### src/rtl/alu_serial_arb.sv
`default_nettype none
// ============================================================================
// Module      : alu_serial_arb
// Description : Two-requester round-robin arbiter in front of a bit-serial
//               ALU. The granted operands are streamed LSB-first through an
//               external 1-bit ALU slice over W cycles. The per-bit results,
//               the OR of all carries and the MSB N flag are collected and
//               presented with a one-cycle done pulse.
// Revision    : 1.0 - initial release
// ============================================================================
module alu_serial_arb #(
    parameter int W = 8
) (
    input  logic         clk,
    input  logic         rst,
    input  logic         req0,
    input  logic         req1,
    input  logic [W-1:0] a0,
    input  logic [W-1:0] b0,
    input  logic [W-1:0] a1,
    input  logic [W-1:0] b1,
    input  logic [1:0]   op0,
    input  logic [1:0]   op1,
    output logic         gnt0,
    output logic         gnt1,
    output logic         busy,
    output logic         done,
    output logic         done_id,
    output logic [W-1:0] result,
    output logic         carry_any,
    output logic         neg,
    output logic         slice_a,
    output logic         slice_b,
    output logic         slice_alucon0,
    output logic         slice_alucon,
    input  logic         slice_r,
    input  logic         slice_carry,
    input  logic         slice_n
);

    localparam int              KW       = $clog2(W);
    localparam logic [KW-1:0]   c_K_LAST = KW'(W - 1);

    typedef enum logic [1:0] {
        S_IDLE = 2'd0,
        S_RUN  = 2'd1,
        S_DONE = 2'd2
    } state_t;

    state_t          state_q, state_d;
    logic [KW-1:0]   k_q, k_d;
    logic [W-1:0]    a_q, a_d;
    logic [W-1:0]    b_q, b_d;
    logic [1:0]      op_q, op_d;
    logic            id_q, id_d;
    logic            ptr_q, ptr_d;          // requester that wins a tie
    logic [W-1:0]    res_q, res_d;
    logic            cacc_q, cacc_d;
    logic [W-1:0]    result_q, result_d;
    logic            carry_any_q, carry_any_d;
    logic            neg_q, neg_d;
    logic            done_id_q, done_id_d;

    logic            w_grant;
    logic            w_pick1;

    // Arbitration: a grant happens only from IDLE and never while reset is high
    assign w_pick1 = req1 && (!req0 || ptr_q);
    assign w_grant = (state_q == S_IDLE) && (req0 || req1) && !rst;

    assign gnt0      = w_grant && !w_pick1;
    assign gnt1      = w_grant &&  w_pick1;
    assign busy      = w_grant || (state_q != S_IDLE);
    assign result    = result_q;
    assign carry_any = carry_any_q;
    assign neg       = neg_q;
    assign done_id   = done_id_q;

    // Next-state, operand capture, serial bit collection and slice drive
    always_comb begin
        state_d       = state_q;
        k_d           = k_q;
        a_d           = a_q;
        b_d           = b_q;
        op_d          = op_q;
        id_d          = id_q;
        ptr_d         = ptr_q;
        res_d         = res_q;
        cacc_d        = cacc_q;
        result_d      = result_q;
        carry_any_d   = carry_any_q;
        neg_d         = neg_q;
        done_id_d     = done_id_q;
        done          = 1'b0;
        slice_a       = 1'b0;
        slice_b       = 1'b0;
        slice_alucon0 = 1'b0;
        slice_alucon  = 1'b0;

        case (state_q)
            S_IDLE: begin
                if (w_grant) begin
                    a_d     = w_pick1 ? a1  : a0;
                    b_d     = w_pick1 ? b1  : b0;
                    op_d    = w_pick1 ? op1 : op0;
                    id_d    = w_pick1;
                    ptr_d   = !w_pick1;
                    k_d     = '0;
                    cacc_d  = 1'b0;
                    state_d = S_RUN;
                end
            end
            S_RUN: begin
                slice_a       = a_q[k_q];
                slice_b       = b_q[k_q];
                slice_alucon0 = op_q[0];
                slice_alucon  = op_q[1];
                res_d[k_q]    = slice_r;
                cacc_d        = cacc_q | slice_carry;
                if (k_q == c_K_LAST) begin
                    result_d    = res_d;
                    carry_any_d = cacc_d;
                    neg_d       = slice_n;
                    done_id_d   = id_q;
                    state_d     = S_DONE;
                end else begin
                    k_d = k_q + KW'(1);
                end
            end
            S_DONE: begin
                done    = 1'b1;
                state_d = S_IDLE;
            end
            default: begin
                state_d = S_IDLE;
            end
        endcase
    end

    // State register with synchronous reset
    always_ff @(posedge clk) begin
        if (rst) begin
            state_q     <= S_IDLE;
            k_q         <= '0;
            a_q         <= '0;
            b_q         <= '0;
            op_q        <= '0;
            id_q        <= 1'b0;
            ptr_q       <= 1'b0;
            res_q       <= '0;
            cacc_q      <= 1'b0;
            result_q    <= '0;
            carry_any_q <= 1'b0;
            neg_q       <= 1'b0;
            done_id_q   <= 1'b0;
        end else begin
            state_q     <= state_d;
            k_q         <= k_d;
            a_q         <= a_d;
            b_q         <= b_d;
            op_q        <= op_d;
            id_q        <= id_d;
            ptr_q       <= ptr_d;
            res_q       <= res_d;
            cacc_q      <= cacc_d;
            result_q    <= result_d;
            carry_any_q <= carry_any_d;
            neg_q       <= neg_d;
            done_id_q   <= done_id_d;
        end
    end

endmodule
`default_nettype wire

### config.mk
export PLATFORM = asap7
export DESIGN_NAME = alu_serial_arb
export DESIGN_NICKNAME = d
export VERILOG_FILES = /design/src/rtl/alu_serial_arb.sv
export SDC_FILE = /design/constraint.sdc
export NUM_CORES = 1
export LEC_CHECK = 0
export ABC_CLOCK_PERIOD_IN_PS = 260
export BUFFER_PORTS_ARGS = -buffer_cell BUFx2_ASAP7_75t_R
export CELL_PAD_IN_SITES_DETAIL_PLACEMENT = 0
export CELL_PAD_IN_SITES_GLOBAL_PLACEMENT = 1
export CORE_MARGIN = 2.5
export CORE_UTILIZATION = 40
export CORNER = TC
export CTS_BUF_LIST = BUFx16f_ASAP7_75t_R
export DETAILED_ROUTE_END_ITERATION = 8
export PLACE_DENSITY = 0.78
export SLEW_MARGIN = 5
export SYNTH_ARGS = -nofsm -noshare
export SYNTH_HDL_FRONTEND = slang
export SYNTH_SLANG_ARGS = --single-unit
### constraint.sdc
# times in ps, capacitances in fF
create_clock -name clk -period 260 [get_ports clk]
set_input_delay 39 -clock clk [delete_from_list [all_inputs] [get_ports clk]]
set_output_delay 39 -clock clk [all_outputs]
set_load 2 [all_outputs]
==> reports/results.ini, run 1 <==
[outcome]
outcome=finished, violations left
violations=setup timing

[die]
die_w_um=14.0
pin_count=62
die-height_um=14.0
start_util_pct=42.1
fp.dieArea_um2=197
rows=32
core-area_um2=77.4

[routing]
routedWlPerCell_um=1.97
avgViaCountPerCell=6.39
drt-total-wl_um=779
drc=0
ant_nets=0
first_iter_violations=66
firstDrtPassIters=4
dr_total_vias=2525

[clock_tree]
h-tree-depth=2
cts_buffers=5
clock_latency_ps=41
tritoncts=done
cts_sinks=44
clkTransAtPathRegs_ps=11
postCtsHoldBufs=0
clock_path_buffers=2
root_buffer=BUFx16f

[timing]
tightest_slew_ps=71.3
hold_viol=0
clock_skew_ps=2.27
slew_headroom_pct=77.7
min_period_ps=294
clock.fmax_mhz=3410
slew_violations=0
layout_setup_ws_ps=-33.5
hold_ws_ps=38.7
final.setup.tns_ps=-69.2
rsz0062_at_grt=true
min_period_over_period_pct=113
setup_violations=3

[global_routing]
grt_pass1_wl_um=1190
grt.overflow.total=0
grt_max_degree=42
grt_usage_pct=4.76
grt_pass1_vias=2346

[setup_path]
startpoint=k_q[0]
critPathLaunchType=flip-flop
crit_fanout=6
r2r_start=state_q[0]
r2r_slack_ps=1
cp.required_ps=221
critical_path_class=flip-flop to output port
arrival_ps=255
cp-end-kind=output port

[flow_run]
cap_violations=0

[pwr]
power.density_nw_per_um2=12300
vdd_drop_max_v=0.00447
power.leakage_uw=0.0423

[synthesis]
synthCells=255
ys_seq_elements=44
syn_nets=298
ys_warn_count=1
ys_seq_area_share_pct=39.3
ys_types=32
syn_area_um2=32.6
avgSynthCellArea_um2=0.128

[place]
place_congestion=0.528
port_buffers=61
dp_hpwl_um=577

[cells_and_area]
drive_gt1_share_pct=50.8
fin_nets=373
layout-area-overhead-vs-synth_pct=28.8
antenna_cells=0
final.fill_count=429
final_util_pct=54.3

[worst_hold_path]
hold_path_class=input port to flip-flop
worstHoldStart=slice_r

-- layout by cell type, fill, tap and decap left out, types with 15 or more instances in the layout --
master / count
BUFx2: 56
OA21x2: 25
BUFx3: 21
NOR2x1: 18
NAND2x1: 17
OA211x2: 22
AO32x1: 18
DFFHQNx1: 43
INVx1: 32
AND2x2: 15
-- sequential cells by signal, summed over array words and instances (netlist names) --
| register | cells |
|---|---|
| a_q | 8 |
| b_q | 8 |
| cacc_q | 1 |
| carry_any | 1 |
| done_id | 1 |
| id_q | 1 |
| k_q | 3 |
| neg | 1 |
| op_q | 2 |
| ptr_q | 1 |
| res_q | 7 |
| result | 8 |
| state_q | 2 |
-- final timing paths --
| path | to | cells after the start |
|---|---|---|
| min | result[7] | 3 |
| max | slice_b | 6 |
| min reg2reg | id_q | 1 |
| max reg2reg | k_q[1] | 6 |
-- critical path: stages, from the launching register on --
cell and delay [ps]:
DFFHQNx1 60, BUFx6f 26, NAND2x1 8, OA211x2 34, OR3x1 28, OA211x2 37, BUFx6f 19
-- cell usage after synthesis (all sizes together) --
library cell  number  area [um^2]
AO221              2        0.292
OR4                1        0.102
AOI22              1        0.146
AND2              16         1.46
OAI21              2        0.233
OA211             22         2.57
NOR2              19         1.72
OR2                2        0.175
OA33               1        0.146
OR5                3        0.350
XNOR2              1        0.160
NAND2             20         1.81
AND4               3        0.306
AND3               5        0.437
AND5               1        0.292
AO32              18         2.10
OR3                3        0.262
AO21               7        0.612
NAND3              1        0.160
DFFHQN            44         12.8
AOI21              6        0.700
BUF               19         1.69
OA21              25         2.55
INV               33         1.52
-- what timing repair did --
item,in CTS,in global routing
setup buffers,5,7
gates cloned,3,0
gates resized for setup,10,5
setup endpoints to repair,7,10
pin swaps,4,2
-- cell families after synthesis --
logic type             Yosys count  synth area share [%]
flip-flops                      44                  39.3
buffers and inverters           52                  9.83
XOR/XNOR                         1                 0.492
AO/OA/AOI/OAI                   84                  28.7
AND/OR/NAND/NOR                 74                  21.7
-- cell type report --
type,instances,area [um^2],area share (%)
multi-input combinational,160,16.8,40.0
sequential,44,12.8,30.6
timing repair buffer,86,7.23,17.2
tap,64,1.87,4.44
clock buffer,5,1.60,3.82
inverter,33,1.52,3.61
clock inverter,3,0.146,0.347
-- metal layers --
metal	GRT usage, %	routed length [um]	vias to the layer above	part of all wire [%]
M4	3.22	100	33	13
M5	1.52	37	0	4.7
M1	-	-	1045	-
M6	0	0	0	0
M3	8.97	342	152	44
M7	0	0	-	0
M2	9.58	298	1295	38
-- per-stage QoR --
stage,setup slack (ps),area [um^2],power (uW),instances
6_report,-33.5,42.0,516,395
5_1_grt,-42.6,42.0,530,395
4_1_cts,-35.3,41.3,516,388
3_5_place_dp,6.22,38.5,301,372
3_3_place_gp,7.14,38.5,300,372
2_1_floorplan,12.9,32.6,283,255
-- where the power goes --
| part | total (uW) | internal [uW] | switching [uW] |
|---|---|---|---|
| combinational | 84.7 | 44.9 | 39.7 |
| clock | 211 | 135 | 76.1 |
| sequential | 220 | 215 | 5.59 |
| total | 516 | 395 | 121 |
No activity file was read; power rests on OpenSTA's default activity.
==> run 2, diff against run 1 <==
Settings changed: SETUP_SLACK_MARGIN set to 30.0.
==> reports/results.ini, run 2 (synthesized netlist as in run 1, its figures left out) <==
[die]
die-height_um=14.0
rows=32
start_util_pct=42.1
core-area_um2=77.4
fp.dieArea_um2=197
die_w_um=14.0
pin_count=62

[timing]
slew_violations=0
clock.fmax_mhz=3330
min_period_ps=300
clock_skew_ps=2.48
min_period_over_period_pct=115
hold_viol=0
rsz0062_at_grt=true
slew_headroom_pct=77.9
hold_ws_ps=39.4
tightest_slew_ps=70.8
setup_violations=3
layout_setup_ws_ps=-40.2

[setup_path]
cpLargestDelayFamily=compound AO/OA/AOI/OAI gates
crit_fanout=7
worstReg2RegEnd=result[0]
r2r_slack_ps=8
cp.required_ps=221
crit_path_max_incr_delay_ps=62
cp-end-kind=output port
crit_chain=BUFx6f -> NAND2x1 -> OA211x2 -> OR3x1 -> OA211x2 -> BUFx6f
reg2reg_depth=7
critPathLaunchType=flip-flop
critPathSlowestCell=DFFHQNx1
critical_path_class=flip-flop to output port
r2r_start=k_q[0]
arrival_ps=261
worst-path-buf-inv=2

[clock_tree]
clkTransAtPathRegs_ps=12
cts_sinks=44
h-tree-depth=2
clock_latency_ps=41
tritoncts=done
clock_path_buffers=2
postCtsHoldBufs=0
cts_buffers=5
root_buffer=BUFx16f

[pwr]
power.leakage_uw=0.0481
vdd_drop_max_v=0.00407
power.density_nw_per_um2=11800
finalPower_uw=531

[worst_hold_path]
hold_path_depth=3
hold_end=op_q[1]
hold_path_class=input port to flip-flop
worstHoldStart=op1[1]

[cells_and_area]
layout-area-overhead-vs-synth_pct=37.8
layout_common_cells=BUFx2 (54), DFFHQNx1 (42), INVx1 (31)
final_common_cell=BUFx2
fin_nets=384
antenna_cells=0
final.fill_count=427
final_util_pct=58.0
drive_gt1_share_pct=55.3

[routing]
avgViaCountPerCell=6.64
dr_wl_m3_um=384
drt-total-wl_um=844
wl_m2_um=306
dr_total_vias=2694
ant_nets=0
firstDrtPassIters=4
routedWlPerCell_um=2.08
drc=0
dr_wl_m4_um=116
first_iter_violations=54

[place]
port_buffers=61
place_ws_ps=1.71
place_congestion=0.525
dp_hpwl_um=587

[global_routing]
grt_pass1_vias=2502
grt.overflow.total=0
grt_max_degree=43
grt_pass1_wl_um=1270
grt_usage_pct=5.01

[outcome]
outcome=finished, violations left
violations=setup timing

[flow_run]
cap_violations=0

## run 2: cell type report
cell class | instances | area (um^2) | area share (%)
Multi-Input combinational cell | 161 | 17.6 | 39.2
Tap cell | 64 | 1.87 | 4.15
Sequential cell | 44 | 12.9 | 28.6
Clock buffer | 5 | 1.60 | 3.57
Inverter | 33 | 1.59 | 3.54
Clock inverter | 3 | 0.146 | 0.324
Timing Repair Buffer | 96 | 9.27 | 20.6
## run 2: worst max-delay path by stage
stage          startpoint      end  slack [ps]  depth (start not counted)
2_1_floorplan  state_q[0]   k_q[1]          18                          5
3_3_place_gp       k_q[0]  slice_a           4                          6
3_5_place_dp       k_q[0]  slice_a           2                          6
4_1_cts            k_q[0]  slice_b         -37                          6
5_1_grt            k_q[0]  slice_b         -47                          6
6_report           k_q[0]  slice_b         -40                          6
## run 2: stage by stage
stage / TNS [ps] / std cells / area [um^2]
2_1_floorplan: 0 / 255 / 32.7
3_3_place_gp: 0 / 373 / 38.5
3_5_place_dp: 0 / 373 / 38.5
4_1_cts: -75.7 / 400 / 43.3
5_1_grt: -104 / 406 / 45.0
6_report: -81.4 / 406 / 45.0
## run 2: repair_timing
item                                    CTS  global route
endpoints found under the setup margin   39            44
setup buffers                            16             5
pin swaps                                15            20
gates cloned                              3             1
resized for setup                        34            21
endpoints found under the hold margin     0             0
## run 2: worst reg2reg max path, stage by stage (launching register included)
cell      delay (ps)
DFFHQNx1          61
BUFx6f            29
BUFx6f            22
NOR2x2            15
AND4x2            47
BUFx6f            25
NAND2x1           13
OA211x2           35
## run 2: report_power, final
part           total, uW  switching (uW)  internal (uW)  leakage [uW]
sequential           221            6.26            215       0.00985
clock                212            76.6            135       0.00266
combinational       98.8            44.9           53.9        0.0356
total                531             128            404        0.0481
## run 2: layer usage
| layer | global-route usage [%] | share of wire [%] | up-vias |
|---|---|---|---|
| M7 | 0 | 0 | - |
| M6 | 0 | 0 | 0 |
| M5 | 1.50 | 4.3 | 0 |
| M3 | 9.62 | 45 | 164 |
| M2 | 10.1 | 36 | 1428 |
| M1 | - | - | 1068 |
| M4 | 3.32 | 14 | 34 |
==> run 3, diff against run 2 <==
Settings changed: SKIP_CTS_REPAIR_TIMING set to 1.
==> reports/results.ini, run 3 (synthesized netlist as in run 1, its figures left out) <==
[outcome]
outcome=finished, violations left
violations=setup timing

[setup_path]
arrival_ps=260
worst-path-buf-inv=2
r2r_start=state_q[0]
cp-end-kind=output port
crit_chain=BUFx6f -> NAND2x1 -> OA211x2 -> OR3x1 -> OA211x2 -> BUFx6f
critical_path_class=flip-flop to output port
crit_fanout=8
cp.required_ps=221
crit_path_max_incr_delay_ps=61
r2r_slack_ps=5
worstReg2RegEnd=k_q[1]
critPathSlowestCell=DFFHQNx1
reg2reg_depth=5
critPathLaunchType=flip-flop
cpLargestDelayFamily=compound AO/OA/AOI/OAI gates

[timing]
slew_headroom_pct=79.0
rsz0062_at_grt=true
min_period_ps=299
min_period_over_period_pct=115
tightest_slew_ps=67.1
layout_setup_ws_ps=-39.2
clock.fmax_mhz=3340
clock_skew_ps=2.18
hold_viol=0
setup_violations=3
slew_violations=0
hold_ws_ps=39.4

[pwr]
clkPwrFrac_pct=40.0
power.leakage_uw=0.0469
seqPwrFrac_pct=42.0
intPower_uw=402
switching_power_uw=126
vdd_drop_max_v=0.00412
sw_frac_of_total_pct=23.9
finalPower_uw=527
power_frac_comb_pct=18.0
power.density_nw_per_um2=11800

[clock_tree]
h-tree-depth=2
clock_latency_ps=40
root_buffer=BUFx16f
tritoncts=done
clock_path_buffers=2
cts_buffers=5
clkTransAtPathRegs_ps=11
cts_sinks=44

[place]
dp_hpwl_um=587
place_congestion=0.525
port_buffers=61
place_ws_ps=1.71
place_area_um2=38.5

[die]
fp.dieArea_um2=197
start_util_pct=42.1
die_w_um=14.0
die-height_um=14.0
rows=32
core-area_um2=77.4
pin_count=62

[cells_and_area]
final_common_cell=BUFx2
regArea_um2=12.9
final.fill_count=426
layout-area-overhead-vs-synth_pct=36.5
post-route-cell-area_um2=44.5
fin_nets=385
antenna_cells=0
multiInputGateArea_um2=17.6
drive_gt1_share_pct=55.7
layout_common_cells=BUFx2 (54), DFFHQNx1 (42), INVx1 (31)

[global_routing]
grt_pass1_vias=2362
grt_pass1_wl_um=1170
grt_usage_pct=4.61
grt.overflow.total=0
grt_max_degree=42

[routing]
dr_wl_m4_um=118
first_iter_violations=39
routedWlPerCell_um=1.99
ant_nets=0
drc=0
dr_wl_m3_um=355
firstDrtPassIters=4
drt-total-wl_um=808
dr_total_vias=2637
avgViaCountPerCell=6.48
wl_m2_um=294

[worst_hold_path]
worstHoldStart=slice_r
hold_path_class=input port to flip-flop
hold_end=result[7]
hold_path_depth=3

[flow_run]
cap_violations=0

run 3: changes by cell type in the layout (fill, tap and decap cells not counted), sizes merged:
cell  delta
BUF      +1
run 3: through the flow:
step,std cells,util (%),setup TNS [ps]
2_1_floorplan,255,-,0
3_3_place_gp,373,49.8,0
3_5_place_dp,373,49.8,0
4_1_cts,381,52.0,-150
5_1_grt,407,57.5,-107
6_report,407,57.5,-83.0
run 3: tightest hold or removal path, cell delays in order:
cell     delay, ps
BUFx2           23
NAND2x1         17
AOI21x1          9
run 3: power groups by stage:
stage / sequential [uW] / combinational, uW / clock (uW)
floorplan: 225 / 58.7 / 0
global placement: 225 / 76.0 / 0
detailed placement: 225 / 76.4 / 0
CTS: 220 / 76.8 / 213
global route: 222 / 99.1 / 221
finish: 221 / 95.0 / 211
run 3: worst max path at each step:
| stage | depth (start not counted) | to | slack, ps | start |
|---|---|---|---|---|
| finish | 6 | slice_b | -39 | k_q[0] |
| detailed placement | 6 | slice_a | 2 | k_q[0] |
| CTS | 6 | slice_a | -43 | k_q[0] |
| global placement | 6 | slice_a | 4 | k_q[0] |
| global route | 6 | slice_b | -46 | k_q[0] |
| floorplan | 5 | k_q[1] | 18 | state_q[0] |
run 3: routing by layer:
metal  vias up  GRT usage (%)  share of wire (%)
M6           0              0                  0
M4          36           3.57                 15
M2        1381           9.03                 36
M7           -              0                  0
M1        1070              -                  -
M3         150           8.53                 44
M5           0           1.50                4.8
run 3: cell type report:
class                      count  area share, %
tap                           64           4.19
multi-input combinational    161           39.5
timing repair buffer          97           20.0
clock inverter                 3          0.327
inverter                      33           3.57
clock buffer                   5           3.60
sequential                    44           28.9
